## src/rtl/src_phase_sequencer_if.sv

```systemverilog
// Control-side bundle for the source-phase sequencer: instruction inputs,
// stall/flush controls and the timing-step outputs.
interface src_phase_sequencer_if #(
  parameter int NUM_STEPS = 8,
  parameter int OPCODE_W  = 6,
  parameter int RETIRE_W  = 16
);
  localparam int STEP_W = $clog2(NUM_STEPS);

  logic [OPCODE_W-1:0]  opcode;
  logic [1:0]           modebits;
  logic                 stall;
  logic                 flush;
  logic [NUM_STEPS-1:0] T;
  logic [STEP_W-1:0]    step;
  logic                 last_step;
  logic                 instr_done;
  logic [RETIRE_W-1:0]  retired;

  modport master (
    output opcode, modebits, stall, flush,
    input  T, step, last_step, instr_done, retired
  );

  modport slave (
    input  opcode, modebits, stall, flush,
    output T, step, last_step, instr_done, retired
  );
endinterface

```

## src/rtl/src_phase_sequencer.sv

```systemverilog
// One-hot timing-step generator whose wrap point is decoded per instruction
// from opcode/addressing mode, with stall, flush, completion pulse and retire count.
module src_phase_sequencer #(
  parameter int NUM_STEPS = 8,
  parameter int OPCODE_W  = 6,
  parameter int RETIRE_W  = 16
) (
  input  logic                   clk,
  input  logic                   rst_n,
  src_phase_sequencer_if.slave   bus
);
  localparam int STEP_W   = $clog2(NUM_STEPS);
  localparam int MAX_STEP = NUM_STEPS - 1;

  logic [STEP_W-1:0]    r_step;
  logic [OPCODE_W-1:0]  r_opcode;
  logic [1:0]           r_mode;
  logic                 r_instr_done;
  logic [RETIRE_W-1:0]  r_retired;

  logic [OPCODE_W-1:0]  w_dec_opcode;
  logic [1:0]           w_dec_mode;
  logic [STEP_W-1:0]    w_term;
  logic                 w_at_t0;
  logic                 w_illegal;
  logic                 w_last_step;
  logic [NUM_STEPS-1:0] w_t;

  function automatic int raw_term(input logic [OPCODE_W-1:0] op, input logic [1:0] mode);
    int r;
    r = 4;
    case (mode)
      2'b00, 2'b01: r = 2;
      2'b11:        r = 4;
      default: begin
        case (int'(op))
          'h00, 'h01, 'h08, 'h09, 'h0A, 'h0B, 'h20, 'h21, 'h22: r = 3;
          'h10, 'h11, 'h12, 'h15, 'h2A, 'h33:                   r = 2;
          default:                                             r = 4;
        endcase
      end
    endcase
    return r;
  endfunction

  // At T0 the instruction has not been latched yet, so decode from the live bus.
  assign w_at_t0      = (r_step == '0);
  assign w_dec_opcode = w_at_t0 ? bus.opcode   : r_opcode;
  assign w_dec_mode   = w_at_t0 ? bus.modebits : r_mode;

  always_comb begin
    int t;
    t = raw_term(w_dec_opcode, w_dec_mode);
    if (t > MAX_STEP) t = MAX_STEP;
    w_term = STEP_W'(t);
  end

  assign w_illegal   = (int'(r_step) > MAX_STEP);
  assign w_last_step = (r_step == w_term);

  always_comb begin
    // NOTE: default every bit first so the loop can never leave a bit unassigned (no latch).
    w_t = '0;
    for (int i = 0; i < NUM_STEPS; i++) begin
      w_t[i] = (int'(r_step) == i);
    end
  end

  // Priority: flush, then stall, then illegal-step recovery, then wrap or advance.
  always_ff @(posedge clk or negedge rst_n) begin
    if (!rst_n) begin
      r_step       <= '0;
      r_opcode     <= '0;
      r_mode       <= 2'b00;
      r_instr_done <= 1'b0;
      r_retired    <= '0;
    end else begin
      // NOTE: non-blocking assignments so every register samples pre-edge values.
      r_instr_done <= 1'b0;
      if (bus.flush) begin
        r_step <= '0;
      end else if (!bus.stall) begin
        if (w_at_t0) begin
          r_opcode <= bus.opcode;
          r_mode   <= bus.modebits;
        end
        if (w_illegal) begin
          r_step <= '0;
        end else if (w_last_step) begin
          r_step       <= '0;
          r_instr_done <= 1'b1;
          r_retired    <= r_retired + RETIRE_W'(1);
        end else begin
          r_step <= r_step + STEP_W'(1);
        end
      end
    end
  end

  assign bus.T          = w_t;
  assign bus.step       = r_step;
  assign bus.last_step  = w_last_step;
  assign bus.instr_done = r_instr_done;
  assign bus.retired    = r_retired;
endmodule
```

## src/flat_wrapper.sv

```systemverilog
// flat-port wrapper written by rule: the top's interface ports become plain ports
module src_phase_sequencer_flat 
#(
  parameter int NUM_STEPS = 8,
  parameter int OPCODE_W  = 6,
  parameter int RETIRE_W  = 16
)
  (clk, rst_n, bus_opcode, bus_modebits, bus_stall, bus_flush, bus_T, bus_step, bus_last_step, bus_instr_done, bus_retired);
  src_phase_sequencer_if #(.NUM_STEPS(NUM_STEPS), .OPCODE_W(OPCODE_W), .RETIRE_W(RETIRE_W)) bus_i ();
  input  logic clk;
  input  logic rst_n;
  input wire logic [$bits(bus_i.opcode)-1:0] bus_opcode;
  input wire logic [$bits(bus_i.modebits)-1:0] bus_modebits;
  input wire logic [$bits(bus_i.stall)-1:0] bus_stall;
  input wire logic [$bits(bus_i.flush)-1:0] bus_flush;
  output wire logic [$bits(bus_i.T)-1:0] bus_T;
  output wire logic [$bits(bus_i.step)-1:0] bus_step;
  output wire logic [$bits(bus_i.last_step)-1:0] bus_last_step;
  output wire logic [$bits(bus_i.instr_done)-1:0] bus_instr_done;
  output wire logic [$bits(bus_i.retired)-1:0] bus_retired;
  assign bus_i.opcode = bus_opcode;
  assign bus_i.modebits = bus_modebits;
  assign bus_i.stall = bus_stall;
  assign bus_i.flush = bus_flush;
  assign bus_T = bus_i.T;
  assign bus_step = bus_i.step;
  assign bus_last_step = bus_i.last_step;
  assign bus_instr_done = bus_i.instr_done;
  assign bus_retired = bus_i.retired;
  src_phase_sequencer #(.NUM_STEPS(NUM_STEPS), .OPCODE_W(OPCODE_W), .RETIRE_W(RETIRE_W)) u_core (.clk(clk), .rst_n(rst_n), .bus(bus_i));
endmodule
```

## config.mk

```make
export PLATFORM = asap7
export DESIGN_NAME = src_phase_sequencer_flat
export DESIGN_NICKNAME = d
export VERILOG_FILES = /design/src/rtl/src_phase_sequencer_if.sv /design/src/rtl/src_phase_sequencer.sv /design/src/flat_wrapper.sv
export SDC_FILE = /design/constraint.sdc
export NUM_CORES = 1
export LEC_CHECK = 0
export ABC_AREA = 1
export BUFFER_PORTS_ARGS = -buffer_cell BUFx4_ASAP7_75t_R
export CAP_MARGIN = 30
export CORE_UTILIZATION = 53
export CORNER = TC
export CTS_BUF_LIST = BUFx8_ASAP7_75t_R BUFx16f_ASAP7_75t_R
export DETAILED_ROUTE_END_ITERATION = 12
export PLACE_DENSITY_LB_ADDON = 0.3
export SLEW_MARGIN = 5
export SYNTH_ARGS = -nofsm -noshare
export SYNTH_HDL_FRONTEND = slang
export SYNTH_SLANG_ARGS = --single-unit
```

## constraint.sdc

```tcl
# times in ps, capacitances in fF
create_clock -name clk -period 390 [get_ports clk]
set_clock_uncertainty 15 [all_clocks]
set_input_delay 78 -clock clk [delete_from_list [all_inputs] [get_ports clk]]
set_output_delay 78 -clock clk [all_outputs]
set_load 1 [all_outputs]
```

## asap7_excerpts/config.mk

```make
# Excerpt of asap7/config.mk
# A value set with ?= is a default, which the design's own settings replace.
export DONT_USE_CELLS          = *x1p*_ASAP7* *xp*_ASAP7*
export DONT_USE_CELLS          += SDF* ICG*
export IO_PLACER_H             ?= M4
export IO_PLACER_V             ?= M5
export MIN_ROUTING_LAYER       ?= M2
export MIN_CLK_ROUTING_LAYER   ?= M4
export MAX_ROUTING_LAYER       ?= M7
```

## asap7_excerpts/tech.lef

```lef
# Excerpt of asap7/lef/asap7_tech_1x_201209.lef
LAYER M2
  TYPE ROUTING ;
  DIRECTION HORIZONTAL ;
  WIDTH 0.018 ;
  PITCH 0.045 0.036 ;
END M2
LAYER M3
  TYPE ROUTING ;
  DIRECTION VERTICAL ;
  PITCH 0.036 ;
  WIDTH 0.018 ;
END M3
LAYER M4
  TYPE ROUTING ;
  DIRECTION HORIZONTAL ;
  PITCH 0.048 ;
  WIDTH 0.024 ;
END M4
LAYER M5
  TYPE ROUTING ;
  DIRECTION VERTICAL ;
  PITCH 0.048 ;
  WIDTH 0.024 ;
END M5
LAYER M6
  TYPE ROUTING ;
  DIRECTION HORIZONTAL ;
  PITCH 0.064 ;
  WIDTH 0.032 ;
END M6
LAYER M7
  TYPE ROUTING ;
  DIRECTION VERTICAL ;
  PITCH 0.064 ;
  WIDTH 0.032 ;
  TYPE ROUTING ;
  DIRECTION VERTICAL ;
END M7
# Excerpt of asap7/lef/asap7sc7p5t_28_R_1x_220121a.lef
SITE asap7sc7p5t
  CLASS CORE ;
  SIZE 0.054 BY 0.270 ;
END asap7sc7p5t
```

## asap7_excerpts/setRC.tcl

```tcl
# Excerpt of asap7/setRC.tcl
# Resistance in kohm and capacitance in fF, per um of wire. Final timing uses extracted values instead.
set_layer_rc -layer M2 -resistance 4.62311E-02 -capacitance 1.84542E-01
set_layer_rc -layer M3 -resistance 3.63251E-02 -capacitance 1.53955E-01
set_layer_rc -layer M4 -resistance 2.03083E-02 -capacitance 1.89434E-01
set_layer_rc -layer M5 -resistance 1.93005E-02 -capacitance 1.71593E-01
set_layer_rc -layer M6 -resistance 1.18619E-02 -capacitance 1.76146E-01
set_layer_rc -layer M7 -resistance 1.25311E-02 -capacitance 1.47030E-01
set_wire_rc -signal -resistance 3.23151E-02 -capacitance 1.73323E-01
set_wire_rc -clock -resistance 5.13971E-02 -capacitance 1.44549E-01
```

## asap7_excerpts/cells.lib

```liberty
/* Parts of the Liberty data used for synthesis and timing (excerpt, values as in the source).
   Cells: for some kinds of gate, the type with the most instances after synthesis of run 1. Some
   cells of the worst setup path after synthesis of run 1 are included. Some of that path's arcs
   have their delay table, in full. Of an arc's conditions, only those that set its delay on the
   path are kept. Further tables are examples, with their first few index points only. All files
   have the units and conditions of the first. Everything else is left out. */
/* asap7/lib/NLDM/asap7sc7p5t_AO_RVT_TT_nldm_211120.lib.gz */
library (asap7sc7p5t_AO_RVT_TT_nldm_211120) {
  delay_model : table_lookup;
  capacitive_load_unit (1,ff);
  leakage_power_unit : "1pW";
  time_unit : "1ps";
  voltage_unit : "1V";
  input_threshold_pct_fall : 50;
  input_threshold_pct_rise : 50;
  nom_temperature : 25;
  nom_voltage : 0.7;
  output_threshold_pct_fall : 50;
  output_threshold_pct_rise : 50;
  slew_lower_threshold_pct_fall : 10;
  slew_lower_threshold_pct_rise : 10;
  slew_upper_threshold_pct_fall : 90;
  slew_upper_threshold_pct_rise : 90;
  operating_conditions (PVT_0P7V_25C) {
    process : 1;
    temperature : 25;
    voltage : 0.7;
  }
  lu_table_template (delay_template_7x7_x1) {
    variable_1 : input_net_transition;
    variable_2 : total_output_net_capacitance;
  }
  cell (AOI21x1_ASAP7_75t_R) {
    area : 0.11664;
    pin (Y) {
      direction : output;
      function : "(!A1 * !B) + (!A2 * !B)";
      timing () {
        related_pin : "B";
        timing_sense : negative_unate;
        timing_type : combinational;
        when : "(A1 * !A2)";
        cell_rise (delay_template_7x7_x1) {
          index_1 ("5, 10, 20, 40, 80, 160, 320");
          index_2 ("0.36, 0.72, 1.44, 2.88, 5.76, 11.52, 23.04");
          values ( \
            "8.80199, 10.2761, 13.1697, 18.8431, 30.0584, 52.3643, 96.8933", \
            "10.3047, 11.7541, 14.7002, 20.4118, 31.6265, 53.9589, 98.4339", \
            "13.0771, 14.8806, 17.9231, 23.5692, 34.8207, 57.2122, 101.641", \
            "16.8376, 19.17, 23.2923, 30.0869, 41.5055, 63.7484, 108.211", \
            "21.7051, 24.8988, 30.3837, 39.5375, 54.1464, 77.5279, 121.396", \
            "28.1571, 32.4026, 39.7459, 52.1511, 71.3536, 102.296, 149.052", \
            "36.7224, 42.3474, 52.0501, 68.4358, 94.4841, 135.466, 197.9" \
          );
        }
      }
    }
    pin (A1) {
      direction : input;
      capacitance : 1.11252;
    }
    pin (A2) {
      direction : input;
      capacitance : 0.963289;
    }
    pin (B) {
      direction : input;
      capacitance : 1.13437;
    }
  }
}
/* asap7/lib/NLDM/asap7sc7p5t_INVBUF_RVT_TT_nldm_220122.lib.gz */
library (asap7sc7p5t_INVBUF_RVT_TT_nldm_211120) {
  cell (INVx1_ASAP7_75t_R) {
    area : 0.04374;
    leakage_power () {
      value : 51.1588;
    }
    pin (Y) {
      direction : output;
      function : "!A";
    }
    pin (A) {
      direction : input;
      capacitance : 0.619928;
    }
  }
}
/* asap7/lib/NLDM/asap7sc7p5t_OA_RVT_TT_nldm_211120.lib.gz */
library (asap7sc7p5t_OA_RVT_TT_nldm_211120) {
  power_lut_template (power_template_7x7_x1) {
    variable_1 : input_transition_time;
    variable_2 : total_output_net_capacitance;
  }
  cell (OAI21x1_ASAP7_75t_R) {
    area : 0.11664;
    leakage_power () {
      value : 140.085;
    }
    pin (Y) {
      direction : output;
      function : "(!A1 * !A2) + (!B)";
      internal_power () {
        related_pin : "B";
        when : "(!A1 * A2)";
        rise_power (power_template_7x7_x1) {
          index_1 ("5, 10");
          index_2 ("0.72, 1.44");
          values ( \
            "0.340016, 0.343668", \
            "0.330112, 0.336726" \
          );
        }
      }
    }
    pin (A1) {
      direction : input;
      capacitance : 1.1124;
    }
    pin (A2) {
      direction : input;
      capacitance : 0.952497;
    }
    pin (B) {
      direction : input;
      capacitance : 1.25069;
    }
  }
}
/* asap7/lib/NLDM/asap7sc7p5t_SIMPLE_RVT_TT_nldm_211120.lib.gz */
library (asap7sc7p5t_SIMPLE_RVT_TT_nldm_211120) {
  lu_table_template (delay_template_7x7_x1) {
    variable_1 : input_net_transition;
    variable_2 : total_output_net_capacitance;
  }
  power_lut_template (power_template_7x7_x1) {
    variable_1 : input_transition_time;
    variable_2 : total_output_net_capacitance;
  }
  cell (NAND2x1_ASAP7_75t_R) {
    area : 0.08748;
    leakage_power () {
      value : 91.2355;
    }
    pin (Y) {
      direction : output;
      function : "(!A) + (!B)";
      timing () {
        related_pin : "B";
        timing_sense : negative_unate;
        timing_type : combinational;
        cell_rise (delay_template_7x7_x1) {
          index_1 ("5, 10, 20, 40, 80, 160, 320");
          index_2 ("0.72, 1.44, 2.88, 5.76, 11.52, 23.04, 46.08");
          values ( \
            "8.419, 11.4826, 17.3441, 28.825, 51.5979, 97.0323, 187.847", \
            "10.162, 13.1686, 19.0423, 30.5922, 53.3917, 98.8044, 189.635", \
            "13.3084, 16.7799, 22.6515, 34.1504, 57.0868, 102.469, 193.251", \
            "17.7759, 22.5123, 29.8862, 41.8162, 64.6018, 110.272, 200.694", \
            "24.1527, 30.6965, 40.686, 55.8825, 79.3889, 124.63, 215.237", \
            "33.4962, 42.2914, 56.0224, 77.1194, 108.249, 155.287, 246.146", \
            "47.5216, 58.9688, 78.0247, 106.629, 149.89, 212.137, 307.112" \
          );
        }
      }
      internal_power () {
        related_pin : "B";
        rise_power (power_template_7x7_x1) {
          index_1 ("5, 10");
          index_2 ("0.72, 1.44, 2.88");
          values ( \
            "0.193895, 0.201608, 0.207855", \
            "0.186267, 0.19231, 0.1993" \
          );
        }
      }
    }
    pin (A) {
      direction : input;
      capacitance : 0.990183;
    }
    pin (B) {
      direction : input;
      capacitance : 0.990331;
    }
  }
  cell (NOR2x1_ASAP7_75t_R) {
    area : 0.08748;
    pin (Y) {
      direction : output;
      function : "(!A * !B)";
      timing () {
        related_pin : "A";
        timing_sense : negative_unate;
        timing_type : combinational;
        cell_fall (delay_template_7x7_x1) {
          index_1 ("5, 10, 20, 40, 80, 160, 320");
          index_2 ("0.72, 1.44, 2.88, 5.76, 11.52, 23.04, 46.08");
          values ( \
            "8.83461, 11.2902, 16.0554, 25.5098, 44.2262, 81.657, 156.35", \
            "10.4794, 12.9493, 17.715, 27.2421, 45.9406, 83.2895, 157.99", \
            "13.661, 16.4268, 21.2972, 30.6636, 49.3392, 86.7716, 161.498", \
            "18.1092, 21.9899, 28.065, 37.7846, 56.781, 93.8669, 168.34", \
            "24.4864, 29.4085, 37.7984, 50.833, 71.2877, 108.57, 182.611", \
            "33.0952, 39.8485, 51.2644, 69.1063, 96.1583, 137.733, 211.773", \
            "45.3213, 54.3711, 69.6452, 93.8672, 130.264, 186.34, 269.013" \
          );
        }
      }
    }
    pin (A) {
      direction : input;
      capacitance : 1.00136;
    }
    pin (B) {
      direction : input;
      capacitance : 1.01718;
    }
  }
}
```

Yosys cells after proc, flatten, opt, wreduce, memory -nomap -nowiden
Memory sizes are Yosys's and may differ from the RTL's.
Index checks and enable logic that the tools add are counted.
- add/sub/neg operators: 2
- multipliers: 0
- divide/modulo/power cells: 0
- $lt $le $gt $ge: 1
- eq/ne operators: 11
- shifts and indexed selects: 0
- mux-type cells: 10
- bitwise operators: 2
- reductions and logical operators: 6
- operators with widths (cell ; number):
    $pmux W32 S2 ; 1
    $gt A32 B4 Y1 const B ; 1
    $add A16 B1 Y16 const B ; 1
    $eq A3 B3 Y1 const B ; 4
    $mux W3 ; 4
    $eq A3 B2 Y1 const B ; 2
    $logic_not A3 Y1 ; 2
    $mux W6 ; 1
    $add A3 B1 Y3 const B ; 1
    $eq A3 B1 Y1 const B ; 1
    $eq A3 B3 Y1 ; 1
    $mux W1 ; 3
    $reduce_and A3 Y1 ; 1
    $eq A2 B1 Y1 const B ; 1
    $eq A2 B2 Y1 const B ; 1
    $logic_not A2 Y1 ; 1
    $mux W2 ; 1
    $ne A2 B1 Y1 const B ; 1
    $not A1 Y1 ; 2
    $reduce_and A2 Y1 ; 1
    $reduce_or A2 Y1 ; 1
- bits in registers: 28
- latch bits: 0
- bits in writable memories: 0
- memory bits (read-only): 192
- bits of input ports: 12
- output and inout bits: 29
- logic and storage cells: 38
- memories kept: 1
- memory list (memory ; depth ; width ; rd ports ; clocked after memory_dff ; wr ports ; RTL line ; source):
    (no name shown) ; 64 ; 3 ; 1 ; 0 ; 0 ; src_phase_sequencer.sv:36 ; case (int'(op))

Logic depth before layout (Yosys ltp)
Gate-level depths: netlist of run 1.
- depth in word-level cells: 11
- depth in mapped cells: 15
- mapped depth without buffers: 12

Worst setup path after synthesis of run 1
OpenSTA, ideal clock, no wires.
- path kind: reg2out
- from: register u_core.r_step[0] (netlist: u_core.bus.step[0])
- to: output bus_last_step
- arrival: 318.4 ps
- required time: 297.0 ps
- path slack: -21.4 ps
- cell stages (with the launch flop): 14
- buffers on the path: 4
- cells stage by stage: DFFASRHQNx1 -> BUFx6f -> NAND2x2 -> BUFx6f -> OAI21x1 -> OAI21x1 -> NOR2x1 -> AOI21x1 -> NOR2x1 -> NAND2x1 -> XOR2x2 -> AOI21x1 -> BUFx6f -> BUFx6f
- longest elaborated chain between the ends: 8
- elaborated cells on any way between the ends: 12
- classes of those cells: order compare: 1; eq/ne: 3; mux: 4; reduce/logical: 3; memory: 1
- RTL lines (item ; RTL line ; source):
    from (decl) ; src_phase_sequencer.sv:15 ; logic [STEP_W-1:0] r_step;
    from (signal assigned) ; src_phase_sequencer.sv:94 ; r_step <= r_step + STEP_W'(1);
    parallel branches: the longest is 7 deep, another holds $gt A32 B4 Y1 ; - ;
    $eq A3 B3 Y1 * ; src_phase_sequencer.sv:59 ; assign w_last_step = (r_step == w_term);
    to (decl) ; flat_wrapper.sv:18 ; output wire logic [$bits(bus_i.last_step)-1:0] bus_last_step;
Mark *: on every way between the ends.

Worst setup path in the final report of run 1
Same ends and word-level chain as after synthesis.

The excerpt's cells in the synthesized netlist of run 1
- instances and area (library cell ; number ; area of all instances (sq um)):
    OAI21x1 ; 50 ; 5.832
    INVx1 ; 39 ; 1.706
    NAND2x1 ; 29 ; 2.537
    NOR2x1 ; 26 ; 2.274
    AOI21x1 ; 8 ; 0.933
    other types (21) ; 120 ; 22.439
    total ; 272 ; 35.721

Cell delays on the worst setup path before layout of run 1
OpenSTA, ideal clock, no wires.
- path kind: reg2out
- clock arrival at the launching flip-flop: 0.0 ps
- arcs (library cell ; timing arc ; transitions ; slew at the input (ps) ; fanout ; output load (fF) ; cell delay (ps)):
    DFFASRHQNx1 ; CLK->QN ; rise->fall ; 0.0 ; 1 ; 1.20 ; 54.5
    BUFx6f ; A->Y ; fall->fall ; 25.6 ; 8 ; 8.55 ; 27.0
    NAND2x2 ; A->Y ; fall->rise ; 14.7 ; 3 ; 3.11 ; 17.2
    BUFx6f ; A->Y ; rise->rise ; 21.3 ; 10 ; 9.63 ; 25.3
    OAI21x1 ; A2->Y ; rise->fall ; 18.5 ; 1 ; 1.25 ; 12.6
    OAI21x1 ; B->Y ; fall->rise ; 16.2 ; 4 ; 3.75 ; 16.2
    NOR2x1 ; A->Y ; rise->fall ; 42.1 ; 1 ; 0.96 ; 19.8
    AOI21x1 ; A2->Y ; fall->rise ; 19.6 ; 2 ; 2.12 ; 19.7
    NOR2x1 ; B->Y ; rise->fall ; 30.9 ; 1 ; 0.99 ; 15.1
    NAND2x1 ; B->Y ; fall->rise ; 15.1 ; 1 ; 0.84 ; 12.3
    XOR2x2 ; A->Y ; rise->fall ; 16.6 ; 2 ; 2.32 ; 31.4
    AOI21x1 ; B->Y ; fall->rise ; 14.9 ; 1 ; 1.20 ; 15.3
    BUFx6f ; A->Y ; rise->rise ; 18.9 ; 8 ; 10.25 ; 25.1
    BUFx6f ; A->Y ; rise->rise ; 19.4 ; 10 ; 12.63 ; 26.9
- arrival: 318.4 ps
- required time: 297.0 ps
- path slack: -21.4 ps

==> results of run 1 <==
-- sequential cells by signal, indices dropped and copies added (netlist names) --
register,count
u_core.r_mode,2
u_core.bus.retired,16
u_core.r_opcode,6
u_core.bus.instr_done,1
u_core.bus.step,3
-- critical path: stages (launching register included) --
cell	delay (ps)
DFFASRHQNx1	84
NAND2x2	37
BUFx6f	27
OAI21x1	12
OAI21x1	14
NAND2x1	13
AOI21x1	20
NOR2x1	17
NAND2x1	17
XOR2x2	31
AOI21x1	17
BUFx4f	21
-- synthesized netlist by cell type, drive strengths merged --
cell type  number  area share
AOI21           8       0.026
OR2             1      0.0024
NOR2           26       0.064
OA21            1      0.0029
OR3             3      0.0073
DFFASRHQN      28        0.30
AND2            2      0.0049
OR4             1      0.0029
TIEHI           1      0.0012
INV            46       0.060
NOR3            1      0.0045
AO21            9       0.022
BUF            14       0.049
NAND3          18       0.084
NAND2          39        0.11
XOR2           18       0.081
AND3            6       0.015
OAI21          50        0.16
-- report_power, final --
part / leakage (nW) / total, mW / internal [mW] / switching (mW)
logic: 37.4 / 0.156 / 0.0717 / 0.0845
clock network: 0.793 / 0.0563 / 0.0275 / 0.0288
registers: 4.21 / 0.0771 / 0.0671 / 0.0100
-- what timing repair did --
action,in CTS,in global routing
pin swaps,7,20
endpoints found under the hold margin,0,0
setup buffers,2,9
gates cloned,0,1
gates resized for setup,3,11
endpoints found under the setup margin,12,17
-- per-stage QoR --
step	setup WS, ps	instance area (sq um)
after detailed placement	-11.9	44.7
final	-61.3	47.6
after CTS	-60.2	45.9
after global placement	-9.60	44.7
after global routing	-72.4	47.6
after floorplan	-18.9	37.0
-- how the worst min path moves through the flow --
stage                             endpoint  cells past startpoint                    from  slack (ps)
floorplan            u_core.bus.instr_done                      0                   rst_n          42
global placement    u_core.bus.retired[14]                      3  u_core.bus.retired[14]          57
detailed placement   u_core.bus.retired[2]                      3   u_core.bus.retired[2]          57
CTS                  u_core.bus.retired[9]                      1                   rst_n          24
global route        u_core.bus.retired[15]                      1                   rst_n          24
finish               u_core.bus.retired[9]                      1                   rst_n          21
-- logic make-up after synthesis --
kind of cell	synth area share
AND/OR/NAND/NOR	0.297
AO/OA/AOI/OAI	0.214
XOR/XNOR	0.0812
other	0.00122
buffers and inverters	0.109
flip-flops	0.297
-- per-layer routing --
layer,vias to the layer above,global-route usage,share of wire
M1,1026,-,-
M2,1411,0.199,0.38
M3,146,0.156,0.50
M4,27,0.0196,0.098
M5,0,0.0175,0.025
M6,0,0,0
M7,-,0,0
-- final cells by class --
type | count | share of cell area
clock buffers | 3 | 0.0110
repair buffers | 88 | 0.195
multi-input cells | 183 | 0.462
flip-flops and latches | 28 | 0.223
well taps | 60 | 0.0367
tie cells | 28 | 0.0257
inverters | 46 | 0.0453
clock inverters | 1 | 0.00153
==> flow_metrics.env, run 1 <==
export IMPL_m2_length_microns=253
export IMPL_first_global_vias=2431
export IMPL_hold_viol=0
export IMPL_coreArea_sq_um=66.0
export IMPL_die_area_sq_um=104
export IMPL_wl_m3_microns=333
export IMPL_n_fill_cell=345
export IMPL_maxSlewViolCount=0
export IMPL_endpoint="bus_last_step"
export IMPL_gp_routability_congestion=0.612
export IMPL_clock_fmax_mhz=2220
export IMPL_finalPower_mw=0.290
export IMPL_detail_route_antenna_nets=0
export IMPL_relSlewSlack=0.448
export IMPL_tightest_slew_ps=177
export IMPL_ios=41
export IMPL_fp_dieW_microns=10.2
export IMPL_fin_util=0.721
export IMPL_drc_errors=0
export IMPL_critPathLaunchType="register"
export IMPL_htree_levels=1
export IMPL_synth_area_sq_um=35.7
export IMPL_power_density_nw_per_um2=6080
export IMPL_final_cell_mix="50 x OAI21x1, 39 x BUFx4, 38 x INVx1"
export IMPL_holdWs_ps=21.4
export IMPL_tritoncts="built"
export IMPL_layout_drive_gt1_share=0.369
export IMPL_stdcell_count=437
export IMPL_vias=2610
export IMPL_initial_core_util=0.541
export IMPL_cp_end_kind="output port"
export IMPL_synthCells=272
export IMPL_grt_pass1_wl_mm=1.08
export IMPL_dp_hpwl_microns=524
export IMPL_cts_sinks=28
export IMPL_ys_ff_latch=28
export IMPL_clk_latency_ps=48
export IMPL_maxCapViolCount=0
export IMPL_required_ps=297
export IMPL_p_leak_nw=42.4
export IMPL_cp_max_fo=7
export IMPL_num_nets_final=390
export IMPL_cts_max_path_buffers=2
export IMPL_outcome="finished with violations"
export IMPL_syn_avg_cell_area_sq_um=0.131
export IMPL_final_common_cell="OAI21x1"
export IMPL_vias_per_cell=5.97
export IMPL_diodes=0
export IMPL_cts_hold_buf=0
export IMPL_min_period_ps=451
export IMPL_ys_types=26
export IMPL_rsz0062_at_grt="yes"
export IMPL_setup_tns_ps=-346
export IMPL_finalSetupViolCount=21
export IMPL_drtIter0Drc=37
export IMPL_crit_start="u_core.bus.step[0]"
export IMPL_reg2reg_from="u_core.bus.step[0]"
export IMPL_dp_cells=421
export IMPL_clk_pin_slew_ps=21
export IMPL_reg2reg_to="u_core.bus.retired[5]"
export IMPL_grt_overflow_total=0
export IMPL_cts_root_buf="BUFx8"
export IMPL_yosysWarnings=1
export IMPL_crit_type="register to output port"
export IMPL_cts_buffers=3
export IMPL_seqCellArea_sq_um=10.6
export IMPL_arrival_ps=358
export IMPL_totalWireLength_microns=671
export IMPL_std_cell_rows=30
export IMPL_area_growth_pct=33.3
export IMPL_violations="negative setup slack"
export IMPL_worstHoldPathType="input pin to async pin"
export IMPL_fin_crit_sh=1.16
export IMPL_rrSetupSlack_ps=-21
export IMPL_worst_slack_ps=-61.3
export IMPL_grt_max_degree=29
export IMPL_wl_per_cell_microns=1.54
export IMPL_port_buffers=40
export IMPL_synth_seq_area_share=0.297
export IMPL_drtPass1Iterations=2
export IMPL_wl_m4_microns=66
export IMPL_r2r_cells=14
export IMPL_grt_use_total=0.0805
export IMPL_die_y_microns=10.2
export IMPL_ir_drop_mv=2.41
export IMPL_multi_input_area_sq_um=22.0
(Power assumes the default switching activity.)
==> inputs of run 2 (changes only) <==
--- a/config.mk
+++ b/config.mk
@@ -8,7 +8,7 @@
 export ABC_AREA = 1
 export BUFFER_PORTS_ARGS = -buffer_cell BUFx4_ASAP7_75t_R
 export CAP_MARGIN = 30
-export CORE_UTILIZATION = 53
+export CORE_UTILIZATION = 55
 export CORNER = TC
 export CTS_BUF_LIST = BUFx8_ASAP7_75t_R BUFx16f_ASAP7_75t_R
 export DETAILED_ROUTE_END_ITERATION = 12
==> constraint.sdc (replaced) <==
# times in ps, capacitances in fF
create_clock -name clk -period 450 [get_ports clk]
set_clock_uncertainty 15 [all_clocks]
set_input_delay 90 -clock clk [delete_from_list [all_inputs] [get_ports clk]]
set_output_delay 90 -clock clk [all_outputs]
set_load 1 [all_outputs]
==> flow_metrics.env, run 2 (synthesized netlist as in run 1, its figures left out) <==
export IMPL_drtPass1Iterations=3
export IMPL_grtUsagem2=0.187
export IMPL_clk_latency_ps=48
export IMPL_die_area_sq_um=101
export IMPL_ir_drop_mv=2.12
export IMPL_initial_core_util=0.571
export IMPL_dp_hpwl_microns=481
export IMPL_worstHoldPathType="input pin to async pin"
export IMPL_num_nets_final=377
export IMPL_port_buffers=40
export IMPL_relSlewSlack=0.369
export IMPL_coreArea_sq_um=62.6
export IMPL_std_cell_rows=29
export IMPL_crit_type="register to output port"
export IMPL_violations="negative setup slack"
export IMPL_hold_viol=0
export IMPL_power_density_nw_per_um2=5390
export IMPL_clk_pin_slew_ps=20
export IMPL_first_global_vias=2433
export IMPL_final_cell_mix="50 x OAI21x1, 39 x BUFx4, 38 x INVx1"
export IMPL_layout_drive_gt1_share=0.324
export IMPL_stdcell_area_sq_um=45.1
export IMPL_cp_end_kind="output port"
export IMPL_vias_per_cell=6.14
export IMPL_ios=41
export IMPL_worst_slack_ps=-2.44
export IMPL_gp_routability_congestion=0.539
export IMPL_totalWireLength_microns=672
export IMPL_wl_per_cell_microns=1.59
export IMPL_cts_max_path_buffers=2
export IMPL_grt_use_total=0.0826
export IMPL_grt_use_m3=0.171
export IMPL_reg2reg_from="u_core.bus.step[1]"
export IMPL_tightest_slew_ps=202
export IMPL_cts_sinks=28
export IMPL_vias=2590
export IMPL_final_common_cell="OAI21x1"
export IMPL_p_leak_nw=38.2
export IMPL_drtIter0Drc=31
export IMPL_dpl_cell_area_sq_um=41.8
export IMPL_min_period_ps=452
export IMPL_detail_route_antenna_nets=0
export IMPL_tritoncts="built"
export IMPL_crit_start="u_core.bus.step[1]"
export IMPL_grt_max_degree=34
export IMPL_critPathLaunchType="register"
export IMPL_drc_errors=0
export IMPL_required_ps=345
export IMPL_finalSetupViolCount=1
export IMPL_largest_register_ffs=16
export IMPL_grt_busiest_layer="M2"
export IMPL_cp_max_fo=6
export IMPL_holdWs_ps=36.4
export IMPL_fp_dieW_microns=10.1
export IMPL_clock_fmax_mhz=2210
export IMPL_htree_levels=1
export IMPL_grt_overflow_total=0
export IMPL_setup_tns_ps=-2.44
export IMPL_n_fill_cell=323
export IMPL_diodes=0
export IMPL_maxCapViolCount=0
export IMPL_outcome="finished with violations"
export IMPL_finalPower_mw=0.243
export IMPL_fin_crit_sh=1.01
export IMPL_rsz0062_at_grt="yes"
export IMPL_die_y_microns=10.1
export IMPL_cts_root_buf="BUFx8"
export IMPL_arrival_ps=347
export IMPL_maxSlewViolCount=0
export IMPL_grt_pass1_wl_mm=1.08
export IMPL_area_growth_pct=26.3
export IMPL_rrSetupSlack_ps=24
export IMPL_globalRoutem4Util=0.0203
export IMPL_cts_buffers=3
==> run 2: cell count changes in the layout (fill, tap and decap cells not counted), sizes merged <==
cell / previous run / this run
BUF: 91 / 77
NAND2: 39 / 40
==> run 2: path summary, 6_finish.rpt <==
check                                         end  cells after the start
min in group clk           u_core.bus.retired[14]                      3
max in group asynchronous      u_core.r_opcode[4]                      1
setup reg to reg            u_core.bus.retired[7]                     14
setup / recovery                    bus_last_step                     12
hold / removal             u_core.bus.retired[15]                      1
hold reg to reg            u_core.bus.retired[14]                      3
==> run 2: worst max-delay path, stage by stage, from the launching register on <==
cell and delay, ps:
DFFASRHQNx1 62, BUFx6f 25, NAND3x2 27, BUFx6f 24, OAI21x1 24, BUFx6f 28, NOR2x1 11, OAI21x1 11
OAI21x1 16, AOI21x1 16, NAND2x1 15, AOI21x1 16, BUFx4f 21
==> run 2: stage by stage <==
stage               instances  setup WS (ps)   util
floorplan                 299           26.6      -
finish                    422          -2.44  0.721
detailed placement        392           6.09  0.668
CTS                       413          -18.3  0.707
global placement          392           10.7  0.668
global route              422          -11.4  0.721
==> run 2: per-layer routing <==
metal	wire [microns]	part of all wire
M7	0	0
M6	0	0
M5	24	0.036
M4	60	0.089
M3	342	0.51
M2	244	0.36
==> run 2: what timing repair did <==
| item | 4_1_cts | 5_1_grt |
|---|---|---|
| setup buffers | 16 | 9 |
| hold buffers | 0 | 0 |
| endpoints found under the setup margin | 1 | 14 |
| endpoints found under the hold margin | 0 | 0 |
| pin swaps | 12 | 11 |
| gates cloned | 1 | 0 |
| resized for setup | 4 | 0 |
==> run 2: cell type report <==
type / instances / area (sq um) / area share
clock buffer: 3 / 0.525 / 0.0116
clock inverter: 1 / 0.0729 / 0.00162
inverter: 46 / 2.16 / 0.0478
multi-input combinational: 184 / 21.2 / 0.471
sequential: 28 / 10.6 / 0.235
tap: 58 / 1.69 / 0.0375
tie: 28 / 1.22 / 0.0271
timing repair buffer: 74 / 7.60 / 0.168
==> run 2: where the power goes <==
| group | total (mW) | leakage [nW] | switching, mW | internal, mW |
|---|---|---|---|---|
| clock | 0.0488 | 0.793 | 0.0250 | 0.0238 |
| sequential | 0.0667 | 4.21 | 0.00854 | 0.0582 |
| combinational | 0.128 | 33.2 | 0.0696 | 0.0579 |
| total | 0.243 | 38.2 | 0.103 | 0.140 |
==> inputs of run 3 (changes only) <==
==> constraint.sdc (replaced) <==
# times in ps, capacitances in fF
create_clock -name clk -period 440 [get_ports clk]
set_clock_uncertainty 15 [all_clocks]
set_input_delay 66 -clock clk [delete_from_list [all_inputs] [get_ports clk]]
set_output_delay 66 -clock clk [all_outputs]
set_load 1 [all_outputs]
==> flow_metrics.env, run 3 (synthesized netlist as in run 1, its figures left out) <==
export IMPL_grt_max_degree=34
export IMPL_critPathLaunchType="register"
export IMPL_stdcell_count=420
export IMPL_grt_pass1_wl_mm=1.07
export IMPL_seqCellArea_sq_um=10.6
export IMPL_drc_errors=0
export IMPL_finalSetupViolCount=0
export IMPL_clk_latency_ps=48
export IMPL_area_growth_pct=25.3
export IMPL_detail_route_antenna_nets=0
export IMPL_grt_overflow_total=0
export IMPL_grt_use_total=0.0815
export IMPL_coreArea_sq_um=62.6
export IMPL_tightest_slew_ps=208
export IMPL_drtPass1Iterations=5
export IMPL_hold_viol=0
export IMPL_first_global_vias=2381
export IMPL_arrival_ps=355
export IMPL_cts_root_buf="BUFx8"
export IMPL_totalWireLength_microns=649
export IMPL_ir_drop_mv=1.80
export IMPL_clk_pin_slew_ps=20
export IMPL_htree_levels=1
export IMPL_num_nets_final=376
export IMPL_fin_crit_sh=0.991
export IMPL_cts_hold_buf=0
export IMPL_die_area_sq_um=101
export IMPL_dp_cells=396
export IMPL_vias_per_cell=6.02
export IMPL_die_y_microns=10.1
export IMPL_cts_max_path_buffers=2
export IMPL_rsz0062_at_grt="yes"
export IMPL_cp_max_fo=5
export IMPL_maxSlewViolCount=0
export IMPL_layout_drive_gt1_share=0.323
export IMPL_final_common_cell="OAI21x1"
export IMPL_worstHoldPathType="input pin to async pin"
export IMPL_power_density_nw_per_um2=5360
export IMPL_dp_hpwl_microns=491
export IMPL_fp_dieW_microns=10.1
export IMPL_vias=2528
export IMPL_initial_core_util=0.571
export IMPL_multi_input_area_sq_um=21.2
export IMPL_drtIter0Drc=31
export IMPL_diodes=0
export IMPL_clock_fmax_mhz=2290
export IMPL_cts_buffers=3
export IMPL_gp_routability_congestion=0.557
export IMPL_largest_register_ffs=16
export IMPL_p_leak_nw=37.9
export IMPL_cp_end_kind="output port"
export IMPL_tritoncts="built"
export IMPL_port_buffers=40
export IMPL_min_period_ps=436
export IMPL_required_ps=359
export IMPL_maxCapViolCount=0
export IMPL_final_cell_mix="50 x OAI21x1, 40 x BUFx4, 38 x INVx1"
export IMPL_wl_per_cell_microns=1.55
export IMPL_ios=41
export IMPL_finalPower_mw=0.240
export IMPL_cts_sinks=28
export IMPL_n_fill_cell=324
export IMPL_relSlewSlack=0.350
export IMPL_std_cell_rows=29
export IMPL_outcome="finished, final reports clean"
export IMPL_crit_type="register to output port"
[run 3: worst paths after layout]
kind / start / end / slack (ps) / depth (start not counted)
min reg2reg: u_core.bus.retired[2] / u_core.bus.retired[2] / 59 / 3
min: rst_n / u_core.bus.retired[9] / 11 / 1
max reg2reg: u_core.bus.step[0] / u_core.bus.retired[4] / 21 / 15
max in group asynchronous: rst_n / u_core.bus.retired[5] / 374 / 1
max: u_core.bus.step[0] / bus_last_step / 4 / 12
min in group clk: bus_flush / u_core.bus.step[1] / 35 / 3
[run 3: report_power, final]
| part | leakage (nW) | switching, mW | internal [mW] |
|---|---|---|---|
| clock network | 0.716 | 0.0230 | 0.0235 |
| logic | 33.0 | 0.0698 | 0.0553 |
| registers | 4.21 | 0.00863 | 0.0596 |
| total | 37.9 | 0.101 | 0.138 |
[run 3: critical path, stage by stage, from the launching register on]
cell         delay, ps
DFFASRHQNx1         63
BUFx6f              26
NAND3x2             25
BUFx6f              24
OAI21x1             18
BUFx3               30
NAND3x1             18
NAND2x1             13
OAI21x1             15
AOI21x1             16
NAND2x1             16
AOI21x1             15
BUFx4               29
[run 3: stage by stage]
step | setup TNS [ps] | setup WS (ps) | util | cell area, sq um | hold slack [ps]
after global routing | -4.62 | -4.62 | 0.716 | 44.8 | 13.4
final | 0 | 3.76 | 0.716 | 44.8 | 10.6
after CTS | 0 | 0.666 | 0.698 | 43.7 | 14.2
after floorplan | 0 | 40.6 | - | 36.9 | 29.8
after global placement | 0 | 8.79 | 0.673 | 42.1 | 58.7
after detailed placement | 0 | 1.01 | 0.673 | 42.1 | 59.6
[run 3: routing by layer]
metal | routed length (microns) | GRT usage | part of all wire | up-vias
M6 | 0 | 0 | 0 | 0
M5 | 21 | 0.0220 | 0.032 | 0
M1 | - | - | - | 1002
M2 | 240 | 0.189 | 0.37 | 1366
M7 | 0 | 0 | 0 | -
M4 | 56 | 0.0211 | 0.086 | 29
M3 | 330 | 0.164 | 0.51 | 131
[run 3: area by class of cell]
class                           instances  area share
Sequential cell                        28       0.237
Tap cell                               58      0.0378
Multi-Input combinational cell        183       0.472
Timing Repair Buffer                   74       0.165
Inverter                               46      0.0488
Tie cell                               28      0.0274
Clock buffer                            3      0.0117
[run 3: what timing repair did]
item                       4_1_cts  5_1_grt
gates resized for setup          1        4
setup buffers                   10       11
pin swaps                        4        5
setup endpoints to repair        1        1
